`src/rtl/prog_loader.sv`:
```
`default_nettype none
// ============================================================================
// Module   : prog_loader
// Brief    : Streams a program into shared memory, verifies it against a
//            shadow copy, then hands the bus back and kicks the fetcher.
// Revision : 1.0 - initial release
// ============================================================================
module prog_loader #(
    parameter int ADDR_WIDTH = 16,
    parameter int REG_WIDTH  = 8,
    parameter int BASE_ADDR  = 16,
    parameter int LOAD_LEN   = 16
) (
    input  logic                  clk,
    input  logic                  reset,
    input  logic                  start,
    input  logic [REG_WIDTH-1:0]  byte_in,
    input  logic                  byte_valid,
    output logic                  byte_ready,
    output logic [ADDR_WIDTH-1:0] mem_addr,
    output logic [REG_WIDTH-1:0]  mem_dout,
    output logic                  mem_we,
    input  logic [REG_WIDTH-1:0]  mem_din,
    output logic                  manual_mem,
    output logic                  trigger_program,
    output logic                  done,
    output logic                  error,
    output logic [ADDR_WIDTH-1:0] error_addr
);

    localparam int PTR_W = $clog2(LOAD_LEN + 1);
    localparam int IDX_W = (LOAD_LEN > 1) ? $clog2(LOAD_LEN) : 1;

    localparam logic [ADDR_WIDTH-1:0] c_base = ADDR_WIDTH'(BASE_ADDR);
    localparam logic [PTR_W-1:0]      c_last = PTR_W'(LOAD_LEN - 1);
    localparam logic [PTR_W-1:0]      c_len  = PTR_W'(LOAD_LEN);
    localparam logic [PTR_W-1:0]      c_one  = PTR_W'(1);

    typedef enum logic [2:0] {
        S_IDLE    = 3'd0,
        S_LOAD    = 3'd1,
        S_VERIFY  = 3'd2,
        S_TRIGGER = 3'd3,
        S_DONE    = 3'd4,
        S_ERROR   = 3'd5
    } state_t;

    state_t               r_state;
    logic [PTR_W-1:0]     r_ptr;
    logic [REG_WIDTH-1:0] r_shadow [LOAD_LEN];

    logic                  w_accept;
    logic [IDX_W-1:0]      w_wr_idx;
    logic [IDX_W-1:0]      w_rd_idx;
    logic [ADDR_WIDTH-1:0] w_ptr_addr;
    logic [ADDR_WIDTH-1:0] w_chk_addr;
    logic                  w_mismatch;

    assign w_accept   = (r_state == S_LOAD) && byte_valid && byte_ready;
    assign w_wr_idx   = r_ptr[IDX_W-1:0];
    // Readback data lags the issued address by one cycle, so compare entry ptr-1.
    assign w_rd_idx   = IDX_W'(r_ptr - c_one);
    assign w_ptr_addr = c_base + ADDR_WIDTH'(r_ptr);
    assign w_chk_addr = c_base + ADDR_WIDTH'(r_ptr - c_one);
    assign w_mismatch = (mem_din != r_shadow[w_rd_idx]);

    always_ff @(posedge clk) begin
        if (w_accept) begin
            r_shadow[w_wr_idx] <= byte_in;
        end
    end

    always_ff @(posedge clk or posedge reset) begin
        if (reset) begin
            r_state         <= S_IDLE;
            r_ptr           <= '0;
            byte_ready      <= 1'b0;
            mem_addr        <= '0;
            mem_dout        <= '0;
            mem_we          <= 1'b0;
            manual_mem      <= 1'b0;
            trigger_program <= 1'b0;
            done            <= 1'b0;
            error           <= 1'b0;
            error_addr      <= '0;
        end else begin
            mem_we          <= 1'b0;
            trigger_program <= 1'b0;
            case (r_state)
                S_IDLE, S_DONE, S_ERROR: begin
                    if (start) begin
                        r_state    <= S_LOAD;
                        r_ptr      <= '0;
                        byte_ready <= 1'b1;
                        manual_mem <= 1'b1;
                        done       <= 1'b0;
                        error      <= 1'b0;
                        error_addr <= '0;
                    end
                end
                S_LOAD: begin
                    if (w_accept) begin
                        mem_addr <= w_ptr_addr;
                        mem_dout <= byte_in;
                        mem_we   <= 1'b1;
                        if (r_ptr == c_last) begin
                            r_state    <= S_VERIFY;
                            r_ptr      <= '0;
                            byte_ready <= 1'b0;
                        end else begin
                            r_ptr <= r_ptr + c_one;
                        end
                    end
                end
                S_VERIFY: begin
                    if ((r_ptr != '0) && w_mismatch) begin
                        r_state    <= S_ERROR;
                        error      <= 1'b1;
                        error_addr <= w_chk_addr;
                    end else if (r_ptr == c_len) begin
                        r_state         <= S_TRIGGER;
                        trigger_program <= 1'b1;
                        manual_mem      <= 1'b0;
                    end else begin
                        mem_addr <= w_ptr_addr;
                        r_ptr    <= r_ptr + c_one;
                    end
                end
                S_TRIGGER: begin
                    r_state <= S_DONE;
                    done    <= 1'b1;
                end
                default: begin
                    r_state <= S_IDLE;
                end
            endcase
        end
    end

endmodule
`default_nettype wire

```
`config.mk`:
```
export PLATFORM = asap7
export DESIGN_NAME = prog_loader
export DESIGN_NICKNAME = d
export VERILOG_FILES = /design/src/rtl/prog_loader.sv
export SDC_FILE = /design/constraint.sdc
export NUM_CORES = 1
export LEC_CHECK = 0
export BUFFER_PORTS_ARGS = -buffer_cell BUFx4_ASAP7_75t_R
export CORE_UTILIZATION = 60
export CORNER = WC
export CTS_CLUSTER_DIAMETER = 50
export CTS_CLUSTER_SIZE = 14
export DETAILED_ROUTE_END_ITERATION = 10
export PLACE_DENSITY = 0.81
export REMOVE_ABC_BUFFERS = 1
export SKIP_LAST_GASP = 1
export SYNTH_ARGS = -nofsm -noshare
export SYNTH_HDL_FRONTEND = slang
export SYNTH_SLANG_ARGS = --single-unit
```
`constraint.sdc`:
```
# times in ps, capacitances in fF
create_clock -name clk -period 1275 [get_ports clk]
set_clock_uncertainty 10 [all_clocks]
set_input_delay 191.25 -clock clk [delete_from_list [all_inputs] [get_ports clk]]
set_output_delay 191.25 -clock clk [all_outputs]
set_load 1 [all_outputs]
```
==> results of run 1 <==
final cells by class:
cell class / count / area share (%)
Clock inverter: 3 / 0.1886
Timing Repair Buffer: 51 / 3.871
Clock buffer: 28 / 4.537
Tap cell: 104 / 2.307
Sequential cell: 162 / 38.20
Tie cell: 54 / 1.797
Multi-Input combinational cell: 618 / 45.34
Inverter: 112 / 3.760
through the flow:
step	instance area [um^2]	util, %
floorplan	117.1	-
global placement	125.2	62.57
detailed placement	125.2	62.57
CTS	131.4	65.67
global route	131.4	65.67
finish	131.4	65.67
registers in the layout (all words and copies together) (netlist names), 3 cells and up:
name / cells
r_shadow: 128
mem_dout: 8
error_addr: 6
mem_addr: 6
r_ptr: 5
r_state: 3
layer usage:
metal / part of all wire (%) / track usage [%]
M4: 10 / 2.490
M2: 37 / 25.09
M3: 50 / 22.13
M5: 2.1 / 2.277
M6: 0 / 0
M7: 0 / 0
Yosys cell counts, drive strengths merged:
cell       number
OR2            14
XNOR2           4
AO32            1
OA22            1
DFFASRHQN      34
AO21          134
DFFHQN        128
OR4             3
AO221           2
BUF            90
NOR2          105
AND3           15
OAI22           3
AOI21           3
TIEHI           1
AND4           16
TIELO           1
OA21           62
AND2            9
NAND3          17
NAND2         122
AO22            2
OR3            35
OA211          65
OAI21           5
INV           112
cells by family (layout without fill, tap and decap cells):
| kind of cell | after synthesis | count (layout) |
|---|---|---|
| other cells | 2 | 54 |
| xor+xnor | 4 | 4 |
| simple gates | 336 | 336 |
| compound gates | 278 | 278 |
| flops | 162 | 162 |
| buf+inv | 202 | 194 |
worst paths after layout:
kind	start	slack (ps)	endpoint
max	r_ptr[1]	304	r_ptr[3]
min	error_addr[5]	73	error_addr[5]
max reg2reg	r_ptr[1]	304	r_ptr[3]
min reg2reg	error_addr[5]	73	error_addr[5]
max in group asynchronous	reset	1073	r_ptr[4]
min in group asynchronous	reset	126	byte_ready
power by group:
group          internal (mW)  total, mW  switching (mW)
sequential             0.188      0.217          0.0288
clock                 0.0773      0.122          0.0442
combinational          0.144      0.283           0.138
==> results.ini, run 1 <==
[global_routing]
grt_pass1_vias=7306
pin_count_of_the_biggest_net_entering_global_routing=76
grt.total_usage_pct=10.69
wire_length_of_the_first_global_routing_pass_um=3650
total_congestion_overflow=0

[finish]
layout_cell_share_with_drive_strength_beyond_1_pct=23.74
multi_input_gate_area_in_the_final_layout_um2=59.59
final_cells=1132
fillers=1055
layout.nets=1036
area.sequential_um2=50.21
final_cell_mix=134 x AO21x1_ASAP7_75t_R, 128 x DFFHQNx1_ASAP7_75t_R, 119 x NAND2x1_ASAP7_75t_R
layout-area-overhead-vs-synth_pct=7.079
num_antenna_cells=0
layout_commonest_cell=AO21x1_ASAP7_75t_R

[cts]
cts.repair.resized=0
cts-htree-levels=4
cts_buffer_depth=2
tritoncts=built
total_cts_buffers=17
cts_root_buffer_type=BUFx4_ASAP7_75t_R
cts_setup_buffers=0
clock_latency_ps=124
clock-sinks=162
clkSlewWorstSetupHoldPaths_ps=24
cts_hold_buf=0

[floorplan]
num_rows=52
ioPinCount=66
die_x_um=16.30
start_util_pct=61.33
die-height_um=16.30
core_um2=200.2
floorplan.die_area_um2=265.8

[yosys]
synth.ff_latch_count=162
synthesis.yosys.warnings=1
synth_simple_gate_area_share_pct=25.34
synthesized_area_fraction_occupied_by_ao_oa_aoi_and_oai_cells_pct=22.67
postSynthAreaPerCell_um2=0.1247
post-synth-top-area-fraction_pct=30.41
ys_top_cells_by_area=DFFHQNx1_ASAP7_75t_R 30%, DFFASRHQNx1_ASAP7_75t_R 11%, AO21x1_ASAP7_75t_R 9.5%
mappedNetlistArea_um2=122.7
adder_cell_share_of_the_synthesized_area_pct=0
synth_area_leader_cell=DFFHQNx1_ASAP7_75t_R
xor_xnor_share_of_the_synthesized_area_pct=0.5345
synth_seq_area_share_pct=40.91
largest_family_of_logic_cells_by_synthesized_area=simple AND/OR/NAND/NOR gates
postSynthCellCount=984
synth_cell_types=35

[timing]
final.setup.tns_ps=0
max-slew-margin-rel_pct=23.94
maxClockFrequency_mhz=1030
final_period_minus_worst_setup_slack_ps=971.1
worst_pin_slew_ps=243.4
final_min_period_over_clock_period_pct=76.16
setup_ws_final_ps=303.9
worst_hold_slack_ps=72.77
finalMaxSlewViolations=0
finalSetupViolations=0
final-hold-violation-count=0
setup_repair_after_global_routing_missed_its_margin=false

[setup_path]
path_cells=BUFx5 -> NAND2x1 -> OA211x2 -> OR3x1 -> NAND3x1 -> AND4x1 -> AND4x1 -> AO221x1 -> BUFx2 -> AO21x1 -> AO22x2
path_depth=11
worst_path_most_repeated_cell=AND4x1_ASAP7_75t_R
worst_setup_ep_type=flop
cp_top_family=compound AO/OA/AOI/OAI gates
critical_path.slowest_cell=DFFASRHQNx1_ASAP7_75t_R
crit_path_max_fanout=75
start_kind=flop
crit_arrival_ps=1052
data_required_time_at_the_worst_endpoint_ps=1356
critical_path.max_stage_delay_ps=173
worstSetupPathType=flop to flop
cp_num_buf_inv=2
ff2ff_path_depth=11

[detailed_routing]
detailroute.via_count=8265
via_per_inst=7.301
wl_m4_um=244
count_of_unresolved_drc_violations_after_routing=0
first_pass_iters=4
detail_route.wl_per_cell_um=2.057
m3_routed_wirelength_um=1162
route.final.wire_length_um=2328
m2Wirelength_um=872
detailedRoute.firstIterationViolations=211
drt.antenna.violating_nets=0

[placement]
post-place-cells=1101
final_weighted_congestion_in_routability_driven_placement=0.6030
hpwl_um=1542
pre_cts_slack_ps=338.2
io_buffer_count=45

[pwr]
power.static_leakage_nw=1458
pwr_cell_area_nw_per_um2=4731
fin_total_pwr_uw=621.8
max-vdd-ir-drop_uv=1707

[run_status]
run_status=completed

[run]
maxCapViolations=0

[hold_path]
holdPathStages=1
worst_min_delay_path_class=flop to flop

No activity file was read; power rests on OpenSTA's default activity.
==> run 2: changes to the inputs <==
clock period = 980 ps   (was 1275 ps; I/O delays follow)
==> run 2 against run 1 <==
Compared with the run above: worst hold slack got worse by 2.8 ps; first-iteration DRC count is 14% higher; sequential power rose by 30%; register-to-register slack got worse by 190 ps; global-route usage up 0.13 points; critical endpoint is now mem_addr[2]; highest routed layer unchanged.
==> results.ini, run 2 (synthesized netlist as in run 1, its figures left out) <==
[placement]
final_weighted_congestion_in_routability_driven_placement=0.5746  ; -4.7%
hpwl_um=1575  ; +2.1%
dpl-instance-area_um2=125.9  ; +0.50%
io_buffer_count=45  ; unchanged
pre_cts_slack_ps=140.4  ; -197.8 ps

[timing]
final_min_period_over_clock_period_pct=88.20  ; +12 points
worst_pin_slew_ps=241.4  ; -1.953 ps
maxClockFrequency_mhz=1157  ; +12%
finalSetupViolations=0  ; unchanged
setup_ws_final_ps=115.7  ; -188.3 ps
setup_repair_after_global_routing_missed_its_margin=false
finalMaxSlewViolations=0  ; unchanged
final_period_minus_worst_setup_slack_ps=864.3  ; -106.7 ps
final-hold-violation-count=0  ; unchanged
max-slew-margin-rel_pct=24.55  ; +0.61 points

[setup_path]
crit_path_max_fanout=37  ; -51%
crit_arrival_ps=946  ; -106 ps
worst_setup_ep_type=flop
data_required_time_at_the_worst_endpoint_ps=1062  ; -294 ps
start_kind=flop
worstSetupPathType=flop to flop

[finish]
layout_commonest_cell=AO21x1_ASAP7_75t_R
layout-area-overhead-vs-synth_pct=6.616
final_cell_mix=134 x AO21x1_ASAP7_75t_R, 128 x DFFHQNx1_ASAP7_75t_R, 119 x NAND2x1_ASAP7_75t_R
layout.nets=1043  ; +0.68%
num_antenna_cells=0  ; unchanged
regMostFlops=r_shadow
layout_cell_share_with_drive_strength_beyond_1_pct=24.25  ; +0.52 points
largest_register_ff_count=128  ; unchanged
design_area_um2=130.9  ; -0.43%
largest_registers=r_shadow x128, mem_dout x8

[cts]
cts.repair.resized=0  ; unchanged
total_cts_buffers=17  ; unchanged
clock-sinks=162  ; unchanged
cts-htree-levels=4  ; unchanged
tritoncts=built
clock_latency_ps=126  ; +2 ps
cts_root_buffer_type=BUFx4_ASAP7_75t_R
cts_setup_buffers=0  ; unchanged
clkSlewWorstSetupHoldPaths_ps=23  ; -2 ps
cts_buffer_depth=2  ; unchanged
cts_hold_buf=0  ; unchanged

[detailed_routing]
via_per_inst=7.288  ; -0.18%
count_of_unresolved_drc_violations_after_routing=0  ; unchanged
detailedRoute.firstIterationViolations=241  ; +14%
detailroute.via_count=8301  ; +0.44%
drt.antenna.violating_nets=0  ; unchanged
detail_route.wl_per_cell_um=2.054  ; -0.10%
route.final.wire_length_um=2340  ; +0.52%
first_pass_iters=4  ; unchanged

[global_routing]
total_congestion_overflow=0  ; unchanged
grt_pass1_vias=7402  ; +1.3%
wire_length_of_the_first_global_routing_pass_um=3685  ; +0.96%
pin_count_of_the_biggest_net_entering_global_routing=43  ; -43%
grt.total_usage_pct=10.82  ; +0.13 points

[pwr]
pwr-share-clk_pct=16.9  ; -2.7 points
cell_internal_pwr_uw=507.6  ; +24%
pwr_cell_area_nw_per_um2=5995  ; +27%
seq_power_share_pct=35.9  ; +1.0 points
fin_total_pwr_uw=784.5  ; +26%
switching_share_pct=35.12  ; +1.2 points
p_sw_uw=275.5  ; +31%
pwr-share-comb_pct=47.2  ; +1.7 points
power.static_leakage_nw=1444  ; -1.0%
max-vdd-ir-drop_uv=2243  ; +31%

[floorplan]
num_rows=52  ; unchanged
ioPinCount=66  ; unchanged
core_um2=200.2  ; unchanged
floorplan.die_area_um2=265.8  ; unchanged
die_x_um=16.30  ; unchanged
die-height_um=16.30  ; unchanged
start_util_pct=61.33  ; unchanged

[run_status]
run_status=completed

[run]
maxCapViolations=0  ; unchanged

[hold_path]
worst_min_delay_path_class=input pin to flop

-- run 2: cell types whose count changed in the layout (fill, tap and decap cells not counted), moves of 2 or more --
cell and delta:
INVx3_ASAP7_75t_R +3, BUFx2_ASAP7_75t_R +4, BUFx3_ASAP7_75t_R +3, BUFx24_ASAP7_75t_R -3, BUFx4f_ASAP7_75t_R -2
-- run 2: final timing paths --
| kind | from | endpoint | slack (ps) | cells past startpoint |
|---|---|---|---|---|
| setup / recovery | r_ptr[0] | mem_addr[2] | 116 | 11 |
| hold / removal | byte_in[7] | r_shadow[15][7] | 70 | 2 |
| setup reg to reg | r_ptr[0] | mem_addr[2] | 116 | 11 |
| hold reg to reg | error_addr[1] | error_addr[1] | 73 | 1 |
| max in group asynchronous | reset | r_ptr[2] | 822 | 2 |
| min in group asynchronous | reset | mem_dout[4] | 81 | 2 |
-- run 2: stage by stage --
| stage | TNS (ps) | util, % | std cells | hold slack (ps) |
|---|---|---|---|---|
| after floorplan | -31218 | - | 946 | 69.19 |
| after global placement | 0 | 62.88 | 1108 | 73.37 |
| after detailed placement | 0 | 62.88 | 1108 | 73.82 |
| after CTS | 0 | 65.38 | 1139 | 68.07 |
| after global routing | 0 | 65.38 | 1139 | 64.87 |
| final | 0 | 65.38 | 1139 | 70.01 |
-- run 2: routing by layer --
metal  vias up  track usage [%]  wire length, um
M1        3240                -                -
M3         461            22.08             1142
M5           0            1.815               34
M6           0                0                0
M2        4554            25.89              922
M7           -                0                0
M4          46            2.890              241
-- run 2: worst max-delay path, stage by stage, from the launching register on --
cell	delay [ps]
DFFASRHQNx1_ASAP7_75t_R	127
BUFx3_ASAP7_75t_R	89
NAND2x2_ASAP7_75t_R	49
XNOR2x2_ASAP7_75t_R	105
NOR2x1_ASAP7_75t_R	42
NAND3x1_ASAP7_75t_R	34
AND4x1_ASAP7_75t_R	51
AND4x1_ASAP7_75t_R	62
AO221x1_ASAP7_75t_R	95
BUFx3_ASAP7_75t_R	82
AO21x1_ASAP7_75t_R	39
OA21x2_ASAP7_75t_R	32
-- run 2: layout make-up --
type | count | area (um^2)
fillers | 1104 | 69.28
tie cells | 54 | 2.362
well taps | 104 | 3.033
inverters | 112 | 4.943
clock buffers | 23 | 4.389
repair buffers | 58 | 5.715
multi-input cells | 618 | 59.59
clock inverters | 8 | 0.6269
flip-flops and latches | 162 | 50.21
-- run 2: power groups by stage --
stage	Sequential, mW	Combinational [mW]	Clock (mW)
2_1_floorplan	0.296	0.299	0
3_3_place_gp	0.286	0.363	0
3_5_place_dp	0.286	0.366	0
4_1_cts	0.282	0.368	0.133
5_1_grt	0.285	0.387	0.138
6_report	0.282	0.370	0.132
